[config.mk]
export PLATFORM = asap7
export DESIGN_NAME = vend_purchase_ctrl_flat
export DESIGN_NICKNAME = d
export VERILOG_FILES = /design/src/rtl/vend_purchase_ctrl_if.sv /design/src/rtl/vend_purchase_ctrl.sv /design/src/flat_wrapper.sv
export SDC_FILE = /design/constraint.sdc
export NUM_CORES = 1
export LEC_CHECK = 0
export ABC_AREA = 1
export BUFFER_PORTS_ARGS = -buffer_cell BUFx2_ASAP7_75t_R
export CAP_MARGIN = 20
export CELL_PAD_IN_SITES_DETAIL_PLACEMENT = 0
export CELL_PAD_IN_SITES_GLOBAL_PLACEMENT = 1
export CORE_ASPECT_RATIO = 1.2
export CORE_MARGIN = 1
export CORE_UTILIZATION = 48
export CORNER = WC
export DETAILED_ROUTE_END_ITERATION = 8
export GPL_TIMING_DRIVEN = 0
export PLACE_DENSITY_LB_ADDON = 0.2
export SLEW_MARGIN = 20
export SYNTH_ARGS = -nofsm -noshare
export SYNTH_HDL_FRONTEND = slang
export SYNTH_SLANG_ARGS = --single-unit
[constraint.sdc]
# times in ps, capacitances in fF
create_clock -name clk -period 950 [get_ports clk]
set_input_delay 95 -clock clk [delete_from_list [all_inputs] [get_ports clk]]
set_output_delay 95 -clock clk [all_outputs]
set_load 1 [all_outputs]
[src/rtl/vend_purchase_ctrl_if.sv]
// Customer/owner-facing signal bundle of the vending purchase controller.
// The slave modport is the controller; master is the machine front panel side.
interface vend_purchase_ctrl_if;
  logic       mode;
  logic       coin_valid;
  logic [1:0] coin;
  logic       sel_valid;
  logic [1:0] sel;
  logic       cancel;
  logic       change_ack;
  logic       acc_clr;
  logic [4:0] machineAcc;
  logic [4:0] credit;
  logic       dispense_valid;
  logic [1:0] dispense_item;
  logic       change_valid;
  logic [4:0] change_amt;
  logic       coin_reject;
  logic       err_funds;
  logic       err_full;
  logic       greenLight;

  modport master (
    output mode, coin_valid, coin, sel_valid, sel, cancel, change_ack, acc_clr,
    input  machineAcc, credit, dispense_valid, dispense_item, change_valid,
           change_amt, coin_reject, err_funds, err_full, greenLight
  );

  modport slave (
    input  mode, coin_valid, coin, sel_valid, sel, cancel, change_ack, acc_clr,
    output machineAcc, credit, dispense_valid, dispense_item, change_valid,
           change_amt, coin_reject, err_funds, err_full, greenLight
  );
endinterface

[src/rtl/vend_purchase_ctrl.sv]
// Purchase controller: collects coins, vends priced items, returns change and
// keeps the 5-bit sales account read by the owner-retrieve stage.
module vend_purchase_ctrl #(
  parameter int unsigned PRICE0 = 3,
  parameter int unsigned PRICE1 = 5,
  parameter int unsigned PRICE2 = 7,
  parameter int unsigned PRICE3 = 10
) (
  input logic clk,
  input logic rst_n,
  vend_purchase_ctrl_if.slave bus
);

  typedef enum logic [1:0] {IDLE, COLLECT, VEND, CHANGE} state_t;

  state_t     stateReg, stateNext;
  logic [4:0] creditReg, creditNext;
  logic [4:0] accReg, accNext;
  logic [4:0] changeAmtReg, changeAmtNext;
  logic [1:0] selReg, selNext;
  logic       dispValidReg, dispValidNext;
  logic       changeValidReg, changeValidNext;
  logic       coinRejReg, coinRejNext;
  logic       errFundsReg, errFundsNext;
  logic       errFullReg, errFullNext;

  localparam int unsigned PRICES [4] = '{PRICE0, PRICE1, PRICE2, PRICE3};
  logic [4:0] priceTab [4];

  genvar gi;
  generate
    for (gi = 0; gi < 4; gi++) begin : g_price
      assign priceTab[gi] = 5'(PRICES[gi]);
    end
  endgenerate

  logic [4:0] coinVal;
  always_comb begin
    coinVal = 5'd1;
    case (bus.coin)
      2'b00: coinVal = 5'd1;
      2'b01: coinVal = 5'd2;
      2'b10: coinVal = 5'd5;
      2'b11: coinVal = 5'd10;
      default: coinVal = 5'd1;
    endcase
  end

  // Sums are formed one bit wider so overflow is detected, never truncated.
  logic [5:0] coinSum, accSum;
  logic [4:0] selPrice, vendPrice, remain;
  logic       fundsOk, fullOk;

  assign selPrice  = priceTab[bus.sel];
  assign vendPrice = priceTab[selReg];
  assign coinSum   = {1'b0, creditReg} + {1'b0, coinVal};
  assign accSum    = {1'b0, accReg} + {1'b0, selPrice};
  assign fundsOk   = creditReg >= selPrice;
  assign fullOk    = accSum <= 6'd31;
  assign remain    = creditReg - vendPrice;

  always_ff @(posedge clk or negedge rst_n) begin
    if (!rst_n) begin
      stateReg       <= IDLE;
      creditReg      <= '0;
      accReg         <= '0;
      changeAmtReg   <= '0;
      selReg         <= '0;
      dispValidReg   <= 1'b0;
      changeValidReg <= 1'b0;
      coinRejReg     <= 1'b0;
      errFundsReg    <= 1'b0;
      errFullReg     <= 1'b0;
    end else begin
      stateReg       <= stateNext;
      creditReg      <= creditNext;
      accReg         <= accNext;
      changeAmtReg   <= changeAmtNext;
      selReg         <= selNext;
      dispValidReg   <= dispValidNext;
      changeValidReg <= changeValidNext;
      coinRejReg     <= coinRejNext;
      errFundsReg    <= errFundsNext;
      errFullReg     <= errFullNext;
    end
  end

  // Owner mode in COLLECT takes precedence over every customer strobe.
  always_comb begin
    stateNext = stateReg;
    case (stateReg)
      IDLE:
        if (bus.coin_valid && !bus.mode) stateNext = COLLECT;
      COLLECT:
        if (bus.mode)                                  stateNext = (creditReg != 5'd0) ? CHANGE : IDLE;
        else if (bus.cancel)                           stateNext = CHANGE;
        else if (bus.sel_valid && fundsOk && fullOk)   stateNext = VEND;
      VEND:
        stateNext = (remain != 5'd0) ? CHANGE : IDLE;
      CHANGE:
        if (bus.change_ack) stateNext = IDLE;
      default:
        stateNext = IDLE;
    endcase
  end

  always_comb begin
    creditNext      = creditReg;
    accNext         = accReg;
    selNext         = selReg;
    changeAmtNext   = changeAmtReg;
    changeValidNext = changeValidReg;
    dispValidNext   = 1'b0;
    coinRejNext     = 1'b0;
    errFundsNext    = 1'b0;
    errFullNext     = 1'b0;
    if (bus.mode && bus.acc_clr && stateReg != VEND) accNext = '0;

    case (stateReg)
      IDLE: begin
        creditNext = '0;
        if (bus.coin_valid) begin
          if (bus.mode) coinRejNext = 1'b1;
          else          creditNext  = coinVal;
        end
      end
      COLLECT: begin
        if (bus.mode) begin
          coinRejNext = bus.coin_valid;
          if (creditReg != 5'd0) begin
            changeValidNext = 1'b1;
            changeAmtNext   = creditReg;
          end
        end else if (bus.cancel) begin
          coinRejNext     = bus.coin_valid;
          changeValidNext = 1'b1;
          changeAmtNext   = creditReg;
        end else if (bus.sel_valid) begin
          coinRejNext = bus.coin_valid;
          if (!fundsOk)     errFundsNext = 1'b1;
          else if (!fullOk) errFullNext  = 1'b1;
          else begin
            selNext       = bus.sel;
            dispValidNext = 1'b1;
          end
        end else if (bus.coin_valid) begin
          if (coinSum <= 6'd31) creditNext  = coinSum[4:0];
          else                  coinRejNext = 1'b1;
        end
      end
      VEND: begin
        coinRejNext = bus.coin_valid;
        accNext     = accReg + vendPrice;
        creditNext  = remain;
        if (remain != 5'd0) begin
          changeValidNext = 1'b1;
          changeAmtNext   = remain;
        end
      end
      CHANGE: begin
        coinRejNext = bus.coin_valid;
        if (bus.change_ack) begin
          creditNext      = '0;
          changeValidNext = 1'b0;
        end
      end
      default: ;
    endcase
  end

  assign bus.machineAcc     = accReg;
  assign bus.credit         = creditReg;
  assign bus.dispense_valid = dispValidReg;
  assign bus.dispense_item  = selReg;
  assign bus.change_valid   = changeValidReg;
  assign bus.change_amt     = changeAmtReg;
  assign bus.coin_reject    = coinRejReg;
  assign bus.err_funds      = errFundsReg;
  assign bus.err_full       = errFullReg;
  // Held low during reset so every output reads 0 while rst_n is asserted.
  assign bus.greenLight     = rst_n && !bus.mode && (stateReg == IDLE || stateReg == COLLECT);

endmodule
[src/flat_wrapper.sv]
// flat-port wrapper written by rule: the top's interface ports become plain ports
module vend_purchase_ctrl_flat 
#(
  parameter int unsigned PRICE0 = 3,
  parameter int unsigned PRICE1 = 5,
  parameter int unsigned PRICE2 = 7,
  parameter int unsigned PRICE3 = 10
)
  (clk, rst_n, bus_mode, bus_coin_valid, bus_coin, bus_sel_valid, bus_sel, bus_cancel, bus_change_ack, bus_acc_clr, bus_machineAcc, bus_credit, bus_dispense_valid, bus_dispense_item, bus_change_valid, bus_change_amt, bus_coin_reject, bus_err_funds, bus_err_full, bus_greenLight);
  vend_purchase_ctrl_if bus_i ();
  input logic clk;
  input logic rst_n;
  input wire logic [$bits(bus_i.mode)-1:0] bus_mode;
  input wire logic [$bits(bus_i.coin_valid)-1:0] bus_coin_valid;
  input wire logic [$bits(bus_i.coin)-1:0] bus_coin;
  input wire logic [$bits(bus_i.sel_valid)-1:0] bus_sel_valid;
  input wire logic [$bits(bus_i.sel)-1:0] bus_sel;
  input wire logic [$bits(bus_i.cancel)-1:0] bus_cancel;
  input wire logic [$bits(bus_i.change_ack)-1:0] bus_change_ack;
  input wire logic [$bits(bus_i.acc_clr)-1:0] bus_acc_clr;
  output wire logic [$bits(bus_i.machineAcc)-1:0] bus_machineAcc;
  output wire logic [$bits(bus_i.credit)-1:0] bus_credit;
  output wire logic [$bits(bus_i.dispense_valid)-1:0] bus_dispense_valid;
  output wire logic [$bits(bus_i.dispense_item)-1:0] bus_dispense_item;
  output wire logic [$bits(bus_i.change_valid)-1:0] bus_change_valid;
  output wire logic [$bits(bus_i.change_amt)-1:0] bus_change_amt;
  output wire logic [$bits(bus_i.coin_reject)-1:0] bus_coin_reject;
  output wire logic [$bits(bus_i.err_funds)-1:0] bus_err_funds;
  output wire logic [$bits(bus_i.err_full)-1:0] bus_err_full;
  output wire logic [$bits(bus_i.greenLight)-1:0] bus_greenLight;
  assign bus_i.mode = bus_mode;
  assign bus_i.coin_valid = bus_coin_valid;
  assign bus_i.coin = bus_coin;
  assign bus_i.sel_valid = bus_sel_valid;
  assign bus_i.sel = bus_sel;
  assign bus_i.cancel = bus_cancel;
  assign bus_i.change_ack = bus_change_ack;
  assign bus_i.acc_clr = bus_acc_clr;
  assign bus_machineAcc = bus_i.machineAcc;
  assign bus_credit = bus_i.credit;
  assign bus_dispense_valid = bus_i.dispense_valid;
  assign bus_dispense_item = bus_i.dispense_item;
  assign bus_change_valid = bus_i.change_valid;
  assign bus_change_amt = bus_i.change_amt;
  assign bus_coin_reject = bus_i.coin_reject;
  assign bus_err_funds = bus_i.err_funds;
  assign bus_err_full = bus_i.err_full;
  assign bus_greenLight = bus_i.greenLight;
  vend_purchase_ctrl #(.PRICE0(PRICE0), .PRICE1(PRICE1), .PRICE2(PRICE2), .PRICE3(PRICE3)) u_core (.clk(clk), .rst_n(rst_n), .bus(bus_i));
endmodule
---- Yosys cells after proc, flatten, opt, wreduce, memory -nomap -nowiden ----
Cells that the tools add are included.
storage, ports and cells
  bits in registers ....................... 24
  logic and storage cells ................. 125
operators by class
  add/sub/neg operators ................... 4
  $lt $le $gt $ge ......................... 5
  eq/ne operators ......................... 18
  muxes and demuxes ....................... 62
  bitwise operators ....................... 4
  reductions and logical operators ........ 22
operators by type and width
  kind                                                             count
  2-to-1 mux 5 bit                                                 18
  case mux 5 bit (4 select lines)                                  2
  2-to-1 mux 1 bit                                                 29
  binary-select mux 5 bit (select 2 bit)                           2
  2-to-1 mux 2 bit                                                 7
  adder 5 x 5 -> 6 bit                                             2
  less-or-equal comparator 6 x 5 -> 1 bit (second input constant)  2
  != test 2 bit (second input constant)                            6
  AND reduction 6 bit                                              2
  case mux 5 bit (2 select lines)                                  1
  nonzero test 5 bit                                               2
  == test 2 bit (second input constant)                            4
  case mux 2 bit (4 select lines)                                  1
  logical AND 1 bit                                                7
  greater-or-equal comparator 3 bit (second input constant)        2
  != test 2 x 1 -> 1 bit (second input constant)                   3
  inverter 2 -> 3 bit                                              2
  case mux 1 bit (3 select lines)                                  2
  adder 5 bit                                                      1
  greater-or-equal comparator 5 bit                                1
  AND reduction 5 bit                                              1
  subtractor 5 bit                                                 1
  == test 2 x 1 -> 1 bit (second input constant)                   2
  logical NOT 2 bit                                                2
  other kinds (11)                                                 13

---- Depth between registers and ports, before layout ----
Gate-level depths: netlist (run 1).
  depth after elaboration ................. 12
  gate-level depth with buffers ........... 12
  depth with buffers taken out ............ 12

---- Worst setup path after synthesis (run 1) ----
No wires, ideal clock.
  path kind ............................... input port to flip-flop
  start point ............................. input bus_coin[0]
  end point ............................... register u_core.creditReg[0] (netlist: u_core.bus.credit[0])
  data arrival time ....................... 526.7 ps
  path slack .............................. 411.3 ps
  stages .................................. 12
  path buffers ............................ 1
  path through ............................ BUFx2 NOR2x1 NOR2x1 MAJx2 FAx1 OR2x2 AO21x1 NAND2x1 AOI21x1 INVx1 AO21x1 AO21x1
on the way
  longest elaborated chain between the ends .. 9
  elaborated cells between the ends (all ways) .. 17
  those cells by class .................... 1 x add/sub; 1 x order compare; 4 x eq/ne; 9 x mux; 2 x reduce/logical
ends and longest elaborated chain
  item                                                                          RTL line                  RTL
  from (decl)                                                                   flat_wrapper.sv:15        input wire logic [$bits(bus_i.coin)-1:0] bus_coin;
  == test 2 bit, or another cell as far along                                   vend_purchase_ctrl.sv:40  case (bus.coin)
  case mux 5 bit (4 select lines) *                                             vend_purchase_ctrl.sv:40
  parallel branches: the longest is 7 deep, another holds adder 5 x 5 -> 6 bit  -
  to (signal assigned)                                                          vend_purchase_ctrl.sv:76  creditReg <= creditNext;
  to (decl)                                                                     vend_purchase_ctrl.sv:17  logic [4:0] creditReg, creditNext;
Every way passes the cells marked *. The select of a mux whose other input is x is not followed.
A chain may end at the register's enable or synchronous reset.

---- Worst setup path after layout (run 1) ----
  start point ............................. register u_core.creditReg[0] (netlist: u_core.bus.credit[0])
  end point ............................... register u_core.creditReg[0] (netlist: u_core.bus.credit[0])
on the way
  longest elaborated chain between the ends .. 7
  elaborated cells between the ends (all ways) .. 11
  those cells by class .................... 2 x add/sub; 1 x order compare; 1 x eq/ne; 6 x mux; 1 x reduce/logical
ends and longest elaborated chain
  item
  parallel branches: the longest is 7 deep, another holds adder 5 x 5 -> 6 bit
Parallel ways; which one is timed is not known. The select of a mux whose other input is x is not followed.

==> results of run 1 <==
power breakdown:
| part | leakage [nW] | total (mW) | internal (mW) | switching (mW) |
|---|---|---|---|---|
| combinational | 268 | 0.164 | 0.0721 | 0.0914 |
| sequential | 52.8 | 0.0415 | 0.0350 | 0.00644 |
| clock | 3.89 | 0.0108 | 0.00297 | 0.00785 |
sequential cells by signal, summed over array words and instances (netlist names):
register and flops:
u_core.bus.machineAcc 5, u_core.bus.dispense_item 2, u_core.bus.dispense_valid 1, u_core.bus.err_funds 1, u_core.bus.coin_reject 1, u_core.bus.credit 5, u_core.bus.err_full 1, u_core.stateReg 2
u_core.bus.change_amt 5, u_core.bus.change_valid 1
area by class of cell:
| cell class | instances | area share, % |
|---|---|---|
| Timing Repair Buffer | 33 | 6.721 |
| Inverter | 55 | 7.169 |
| Sequential cell | 24 | 25.42 |
| Tap cell | 62 | 5.051 |
| Multi-Input combinational cell | 161 | 48.59 |
| Clock buffer | 3 | 0.6110 |
| Tie cell | 24 | 2.933 |
| Buffer | 14 | 3.299 |
| Clock inverter | 1 | 0.2037 |
worst register-to-register path, stage by stage (launching register included):
cell         delay (ps)
DFFASRHQNx1         113
INVx2                44
NOR2x1               38
NOR2x1               27
MAJx2                42
FAx1                 33
OR2x2                50
AO21x1               40
NAND2x1              23
AOI21x1              39
INVx1                47
AO21x1               32
AO21x1               27
routing by layer:
| layer | track usage, % | up-vias |
|---|---|---|
| M7 | 0 | - |
| M1 | - | 890 |
| M4 | 2.048 | 22 |
| M5 | 2.487 | 0 |
| M2 | 16.07 | 1248 |
| M6 | 0 | 0 |
| M3 | 17.37 | 105 |
stage by stage:
| stage | power (mW) | instance area, um2 |
|---|---|---|
| 2_1_floorplan | 0.1822 | 31.29 |
| 3_3_place_gp | 0.2055 | 35.50 |
| 3_5_place_dp | 0.2069 | 35.50 |
| 4_1_cts | 0.2174 | 35.79 |
| 5_1_grt | 0.2273 | 35.79 |
| 6_report | 0.2161 | 35.79 |
placed cells by master (no fill, tap or decap), drive strengths merged, types with 2 or more instances in the layout:
cell	n
AO21	26
OR2	2
NOR2	25
AND4	2
MAJ	2
INV	56
BUF	50
AOI21	18
FA	5
AND2	6
XOR2	7
TIEHI	24
OA21	6
AO32	5
DFFASRHQN	24
OAI21	13
NAND3	6
OR3	5
NAND2	20
AND3	8
worst min path at each step:
| stage | start | end | slack, ps |
|---|---|---|---|
| 4_1_cts | bus_sel_valid | u_core.bus.err_funds | 30 |
| 2_1_floorplan | rst_n | u_core.bus.change_amt[0] | 67 |
| 6_report | bus_sel_valid | u_core.bus.err_funds | 28 |
| 5_1_grt | bus_sel_valid | u_core.bus.err_funds | 28 |
| 3_3_place_gp | u_core.bus.change_valid | u_core.bus.change_valid | 82 |
| 3_5_place_dp | u_core.bus.change_valid | u_core.bus.change_valid | 83 |
cell families after synthesis:
logic type               Yosys count  synth area share (%)
flip-flops                        24                 30.04
AO/OA/AOI/OAI                     71                 24.75
other                              1                0.1444
XOR/XNOR                           8                 4.237
buffers and inverters             69                 12.37
adder cells (fa/ha/maj)            7                 4.237
AND/OR/NAND/NOR                   75                 24.22
==> flow_metrics.tcl, run 1 <==
set metrics [dict create \
    synth.area.top_cells "DFFASRHQNx1, AO21x1, AOI21x1" \
    yosys.area.top_type_share_pct 30.04 \
    htree_levels 1 \
    synth_ff_type "DFFASRHQNx1" \
    reg2reg_depth 12 \
    die-area_um2 98.98 \
    io-pin-count 35 \
    clkLatencyLatePin_ps 77 \
    ant_nets 0 \
    synth_area_per_cell_um2 0.1188 \
    coreArea_um2 60.11 \
    cts.sinks 24 \
    cp_data_arrival_time_ps 630 \
    cp-endpoint "u_core.bus.credit[0]" \
    relSlewSlack_pct 45.13 \
    synth-seq-cells 24 \
    crit_top_cell "AO21x1" \
    hold_class "in -> reg" \
    grt_first_pass_wirelength_um 996 \
    r2r-end "u_core.bus.credit[0]" \
    leakagePower_nw 324.8 \
    wl_per_cell_um 1.584 \
    path_clk_slew_ps 72 \
    tightest_slew_ps 175.6 \
    drt-m2-wl_um 208 \
    wl_m4_um 50 \
    synth_cell_types 31 \
    multi_input_area_um2 17.39 \
    route.m3.wl_um 310 \
    r2r_slack_ps 378 \
    ir_drop_v 0.001228 \
    start_kind "flop" \
    clock-skew-final_ps 8.791 \
    critical-path-slowest-cell "DFFASRHQNx1" \
    grt_use_total_pct 7.856 \
    dr.pass1.iters 3 \
    crit_start "u_core.bus.credit[0]" \
    yosysWarnings 1 \
    critPathMaxFanout 8 \
    cp.buffers_inverters 2 \
    area.sequential_um2 9.098 \
    initial_core_util_pct 50.38 \
    nets 333 \
    path_depth 12 \
    preCtsSetupSlack_ps 373.2 \
    timing.final.crit_share_pct 60.17 \
    grt_pass1_vias 2172 \
    rows 31 \
    cts_tree "built" \
    hold_buffers 0 \
    postCtsSetupRepairBufs 0 \
    yosysTopAreaCell "DFFASRHQNx1" \
    final_cells 377 \
    p_per_area_mw_per_mm2 6037 \
    setup_slack_ps 378.4 \
    fin_crit_ps 571.6 \
    max_stage_delay_ps 113 \
    die_y_um 10.70 \
    max_freq_mhz 1750 \
    drtIter0Drc 58 \
    final-setup-viol-count 0 \
    timing.hold.ws_ps 27.98 \
    synth_commonest_cells "INVx1, AO21x1, DFFASRHQNx1, NOR2x1, NAND2x1" \
    drv_slew 0 \
    finalHoldViolCount 0 \
    n_antenna_cell 0 \
    ctsResizeCount 0 \
    cap_violations 0 \
    die_w_um 9.250 \
    grt_max_degree 26 \
    synth_area_um2 30.28 \
    nFillCells 368 \
    critPathRequiredTime_ps 1008 \
    worstSetupPathType "reg -> reg" \
    critical-path-top-delay-family "compound AO/OA/AOI/OAI gates" \
    hold_depth 2 \
    worstSetupEndpointType "flop" \
    vias 2265 \
    area_delta_synth_final_pct 18.20 \
    clock-root-buffer "BUFx2" \
    gp_congestion 0.5249 \
    grt_setup_unrepaired "no" \
    clockBufferDepth 2 \
    r2r-start "u_core.bus.credit[0]" \
    yosysMostFrequentCell "INVx1" \
    numCtsBuffers 3 \
    drive_above_1_share_pct 28.57 \
    run_status "finished clean" \
    fin_setup_tns_ps 0 \
    routed_wl_um 597 \
    dp.cells 373 \
    yosysSeqAreaShare_pct 30.04 \
    detail_route.vias_per_cell 6.008 \
    detailed_place_hpwl_um 483.8 \
    cp_cell_sequence "INVx2, NOR2x1, NOR2x1, MAJx2, FAx1, OR2x2, AO21x1, NAND2x1, AOI21x1, INVx1, AO21x1, AO21x1" \
    synthCells 255 \
    overflow 0 \
    drc 0 \
    fin_util_pct 59.54 \
    top_layer "M5" \
    io_buffers 33 \
    ys_async_sr_fraction_pct 100.0 \
]
(Power assumes the default switching activity.)
==> inputs of run 2 (changes only) <==
--- a/config.mk
+++ b/config.mk
@@ -12,7 +12,7 @@
 export CELL_PAD_IN_SITES_GLOBAL_PLACEMENT = 1
 export CORE_ASPECT_RATIO = 1.2
 export CORE_MARGIN = 1
-export CORE_UTILIZATION = 48
+export CORE_UTILIZATION = 45
 export CORNER = WC
 export DETAILED_ROUTE_END_ITERATION = 8
 export GPL_TIMING_DRIVEN = 0
==> constraint.sdc (replaced) <==
# times in ps, capacitances in fF
create_clock -name clk -period 560 [get_ports clk]
set_input_delay 56 -clock clk [delete_from_list [all_inputs] [get_ports clk]]
set_output_delay 56 -clock clk [all_outputs]
set_load 1 [all_outputs]
==> flow_metrics.tcl, run 2 (synthesis gave the netlist of run 1 again) <==
set metrics [dict create \
    overflow 0 \
    layout_common_cells "BUFx2, INVx1, AO21x1" \
    initial_core_util_pct 47.03 \
    crit_top_cell "FAx1" \
    dr.pass1.iters 3 \
    wl_per_cell_um 1.560 \
    critical-path-slowest-cell "DFFASRHQNx1" \
    drt-m2-wl_um 222 \
    clockBufferDepth 2 \
    path_clk_slew_ps 70 \
    die_w_um 9.488 \
    grt_setup_unrepaired "no" \
    drc 0 \
    timing.final.crit_share_pct 96.21 \
    start_kind "flop" \
    worstSetupPathType "reg -> reg" \
    numCtsBuffers 3 \
    cts.sinks 24 \
    cts_tree "built" \
    drive_above_1_share_pct 31.91 \
    drtIter0Drc 52 \
    nets 347 \
    htree_levels 1 \
    detailed_place_hpwl_um 484.9 \
    grt_pass1_vias 2152 \
    final_cells 393 \
    vias 2293 \
    die_y_um 10.99 \
    hold_depth 3 \
    power_uw 382.2 \
    finalHoldViolCount 0 \
    setup_slack_ps 21.22 \
    relSlewSlack_pct 46.82 \
    critPathMaxFanout 7 \
    worstSetupEndpointType "flop" \
    layout_commonest_cell "BUFx2" \
    fin_area_um2 37.09 \
    fin_util_pct 57.61 \
    run_status "finished clean" \
    route.m3.wl_um 328 \
    routed_wl_um 613 \
    gp_congestion 0.5327 \
    p_per_area_mw_per_mm2 10300 \
    cap_violations 0 \
    fin_setup_tns_ps 0 \
    coreArea_um2 64.39 \
    n_antenna_cell 0 \
    drv_slew 0 \
    grt_use_total_pct 7.488 \
    clkLatencyLatePin_ps 76 \
    io_buffers 33 \
    cp_cell_sequence "BUFx6f, NOR2x2, NOR2x1, FAx1, INVx1, FAx1, FAx1, XNOR2x2, AO32x1, BUFx2" \
    detail_route.vias_per_cell 5.835 \
    grt_first_pass_wirelength_um 985 \
    max_freq_mhz 1856 \
    io-pin-count 35 \
    grt_max_degree 26 \
    ant_nets 0 \
    die-area_um2 104.2 \
    rows 32 \
    tightest_slew_ps 170.2 \
    clock-skew-final_ps 7.799 \
    final-setup-viol-count 0 \
    fin_crit_ps 538.8 \
    dp.cells 375 \
    clock-root-buffer "BUFx2" \
    leakagePower_nw 349.2 \
    hold_class "in -> reg" \
    preCtsSetupSlack_ps -6.354 \
    reg2reg_depth 10 \
    dpl_cell_area_um2 35.56 \
    cp_data_arrival_time_ps 591 \
    area_delta_synth_final_pct 22.48 \
    wl_m4_um 40 \
    max_stage_delay_ps 107 \
    critPathRequiredTime_ps 612 \
    ir_drop_v 0.001785 \
    timing.hold.ws_ps 8.863 \
]
-- run 2: cell types whose count changed in the layout (fill, tap and decap cells not counted) --
cell    before  now
BUFx2       47   59
BUFx3        1    2
BUFx6f       2    3
BUFx8        0    1
INVx1       46   45
-- run 2: critical path: cells and delay by family, from the launching register on --
family	cells	cell delay, ps
AO/OA/AOI/OAI	1	35
adder cells (fa/ha/maj)	3	151
AND/OR/NAND/NOR	2	73
XOR/XNOR	1	51
buffers and inverters	3	97
flip-flops	1	107
-- run 2: repair_timing --
action | CTS | global route
gates resized for setup | 2 | 0
hold buffers | 2 | 0
endpoints found under the setup margin | 5 | 14
setup buffers | 3 | 9
hold endpoints to repair | 19 | 0
pin swaps | 1 | 4
-- run 2: final timing paths --
check                      slack, ps                   startpoint                           to
min in group asynchronous         17                        rst_n  u_core.bus.dispense_item[0]
setup / recovery                  21  u_core.bus.dispense_item[0]     u_core.bus.machineAcc[4]
max in group asynchronous        497                        rst_n           u_core.stateReg[0]
setup reg to reg                  21  u_core.bus.dispense_item[0]     u_core.bus.machineAcc[4]
hold / removal                     9               bus_coin_valid       u_core.bus.coin_reject
hold reg to reg                   82      u_core.bus.change_valid      u_core.bus.change_valid
-- run 2: where the power goes --
part           internal (mW)  switching (mW)
sequential            0.0594          0.0104
clock                0.00905          0.0129
combinational          0.131           0.159
-- run 2: cell type report --
type,count,area [um2]
Multi-Input combinational cell,161,17.39
Buffer,14,1.181
Timing Repair Buffer,47,3.514
Inverter,55,2.595
Fill cell,436,27.29
Clock buffer,4,0.3937
Tie cell,24,1.050
Sequential cell,24,9.098
Tap cell,64,1.866
-- run 2: layer usage --
metal	part of all wire (%)	track usage [%]	vias to the layer above
M6	0	0	0
M3	54	16.11	85
M4	6.5	1.989	21
M2	36	15.62	1268
M5	3.6	2.558	0
M7	0	0	-
M1	-	-	919
==> inputs of run 3 (changes only) <==
--- a/config.mk
+++ b/config.mk
@@ -12,7 +12,7 @@
 export CELL_PAD_IN_SITES_GLOBAL_PLACEMENT = 1
 export CORE_ASPECT_RATIO = 1.2
 export CORE_MARGIN = 1
-export CORE_UTILIZATION = 45
+export CORE_UTILIZATION = 40
 export CORNER = WC
 export DETAILED_ROUTE_END_ITERATION = 8
 export GPL_TIMING_DRIVEN = 0
==> flow_metrics.tcl, run 3 (synthesis gave the netlist of run 1 again) <==
set metrics [dict create \
    run_status "finished clean" \
    power_uw 383.8 \
    drtIter0Drc 43 \
    rows 35 \
    nets 348 \
    critPathRequiredTime_ps 608 \
    final-setup-viol-count 0 \
    layout_commonest_cell "BUFx2" \
    n_antenna_cell 0 \
    drv_slew 0 \
    combPwrFrac_pct 76.1 \
    grt_first_pass_wirelength_mm 1.022 \
    overflow 0 \
    cp.buffers_inverters 2 \
    detail_route.vias_per_cell 5.743 \
    grt_setup_unrepaired "no" \
    die_w_um 9.942 \
    critical-path-slowest-cell "DFFASRHQNx1" \
    worstSetupPathType "reg -> reg" \
    clkLatencyLatePin_ps 76 \
    die-area_um2 114.6 \
    vias 2297 \
    critPathMaxFanout 7 \
    timing.final.crit_share_pct 95.51 \
    fin_area_um2 37.38 \
    final_cells 400 \
    htree_levels 1 \
    drive_above_1_share_pct 32.42 \
    clock-skew-final_ps 7.229 \
    coreArea_um2 74.50 \
    drc 0 \
    switching_power_uw 182.9 \
    ant_nets 0 \
    initial_core_util_pct 40.65 \
    dr.pass1.iters 2 \
    die_y_um 11.53 \
    start_kind "flop" \
    area_delta_synth_final_pct 23.45 \
    p_seq_share_pct 18.2 \
    critical-path-top-delay-family "flip-flops" \
    hold_class "in -> reg" \
    cts.sinks 24 \
    cp_cell_sequence "INVx1, FAx1, OR2x2, AO21x1, NAND2x1, AOI21x1, BUFx2, AND3x1, AOI22x1" \
    grt_pass1_vias 2223 \
    max_stage_delay_ps 134 \
    leakagePower_nw 350.4 \
    dpl_cell_area_um2 35.74 \
    wl_per_cell_um 1.580 \
    cap_violations 0 \
    grt_use_total_pct 7.031 \
    tightest_slew_ps 172.9 \
    gp_congestion 0.5226 \
    worstSetupEndpointType "flop" \
    cp_data_arrival_time_ps 583 \
    ir_drop_v 0.002013 \
    io-pin-count 35 \
    grt_max_degree 26 \
    finalHoldViolCount 0 \
    p_per_area_mw_per_mm2 10270 \
    numCtsBuffers 3 \
    io_buffers 33 \
    detailed_place_hpwl_um 497.8 \
    max_freq_mhz 1870 \
    clockBufferDepth 2 \
    routed_wl_um 632 \
    clock-root-buffer "BUFx2" \
    fin_crit_ps 534.8 \
    cts_tree "built" \
    dp.cells 381 \
    relSlewSlack_pct 45.97 \
    p_clk_share_pct 5.7 \
    intPower_uw 200.6 \
    path_clk_slew_ps 66 \
    layout_common_cells "BUFx2, INVx1, AO21x1" \
    swShare_pct 47.66 \
]
-- run 3: area by class of cell --
cell class                 count  area, um2
fill                         478      37.12
timing repair buffer          48      3.572
sequential                    24      9.098
multi-input combinational    161      17.45
tie                           24      1.050
clock buffer                   4     0.3937
tap                           70      2.041
inverter                      55      2.595
buffer                        14      1.181
-- run 3: worst paths after layout --
check / startpoint / end / slack, ps / cells past startpoint
min in group asynchronous: rst_n / u_core.stateReg[0] / 20 / 2
min: bus_coin_valid / u_core.bus.coin_reject / 9 / 3
max in group asynchronous: rst_n / u_core.bus.dispense_item[1] / 498 / 2
min reg2reg: u_core.bus.change_valid / u_core.bus.change_valid / 81 / 1
max: u_core.bus.credit[3] / u_core.bus.credit[2] / 25 / 9
max reg2reg: u_core.bus.credit[3] / u_core.bus.credit[2] / 25 / 9
-- run 3: tightest hold or removal path, stage by stage --
cell,delay (ps)
BUFx2,24
INVx1,21
AOI21x1,17
-- run 3: metrics by stage --
step / setup slack (ps) / util (%) / hold WS (ps) / TNS (ps)
finish: 25.16 / 50.18 / 8.855 / 0
global route: 4.236 / 50.18 / 6.066 / 0
CTS: 4.625 / 49.41 / 5.531 / 0
detailed placement: -11.34 / 47.96 / 83.27 / -15.82
global placement: -7.404 / 47.96 / 82.39 / -7.823
floorplan: 32.45 / - / 27.75 / 0
-- run 3: power groups by stage --
stage	combinational, mW	sequential [mW]	clock [mW]
after global placement	0.279	0.0714	0
after detailed placement	0.280	0.0717	0
final	0.292	0.0700	0.0217
after CTS	0.287	0.0706	0.0225
after global routing	0.309	0.0710	0.0233
after floorplan	0.239	0.0700	0
-- run 3: what timing repair did --
action / 4_1_cts / 5_1_grt
hold buffers: 2 / 0
pin swaps: 1 / 2
hold endpoints to repair: 13 / 0
resized for setup: 2 / 1
setup buffers: 6 / 7
setup endpoints to repair: 5 / 12
-- run 3: metal layers --
metal / GRT usage [%] / vias to the layer above / part of all wire [%] / wire, um
M1: - / 920 / - / -
M2: 14.34 / 1256 / 34 / 217
M3: 15.66 / 99 / 55 / 345
M4: 1.745 / 22 / 7.6 / 48
M5: 2.142 / 0 / 3.3 / 21
M6: 0 / 0 / 0 / 0
M7: 0 / - / 0 / 0
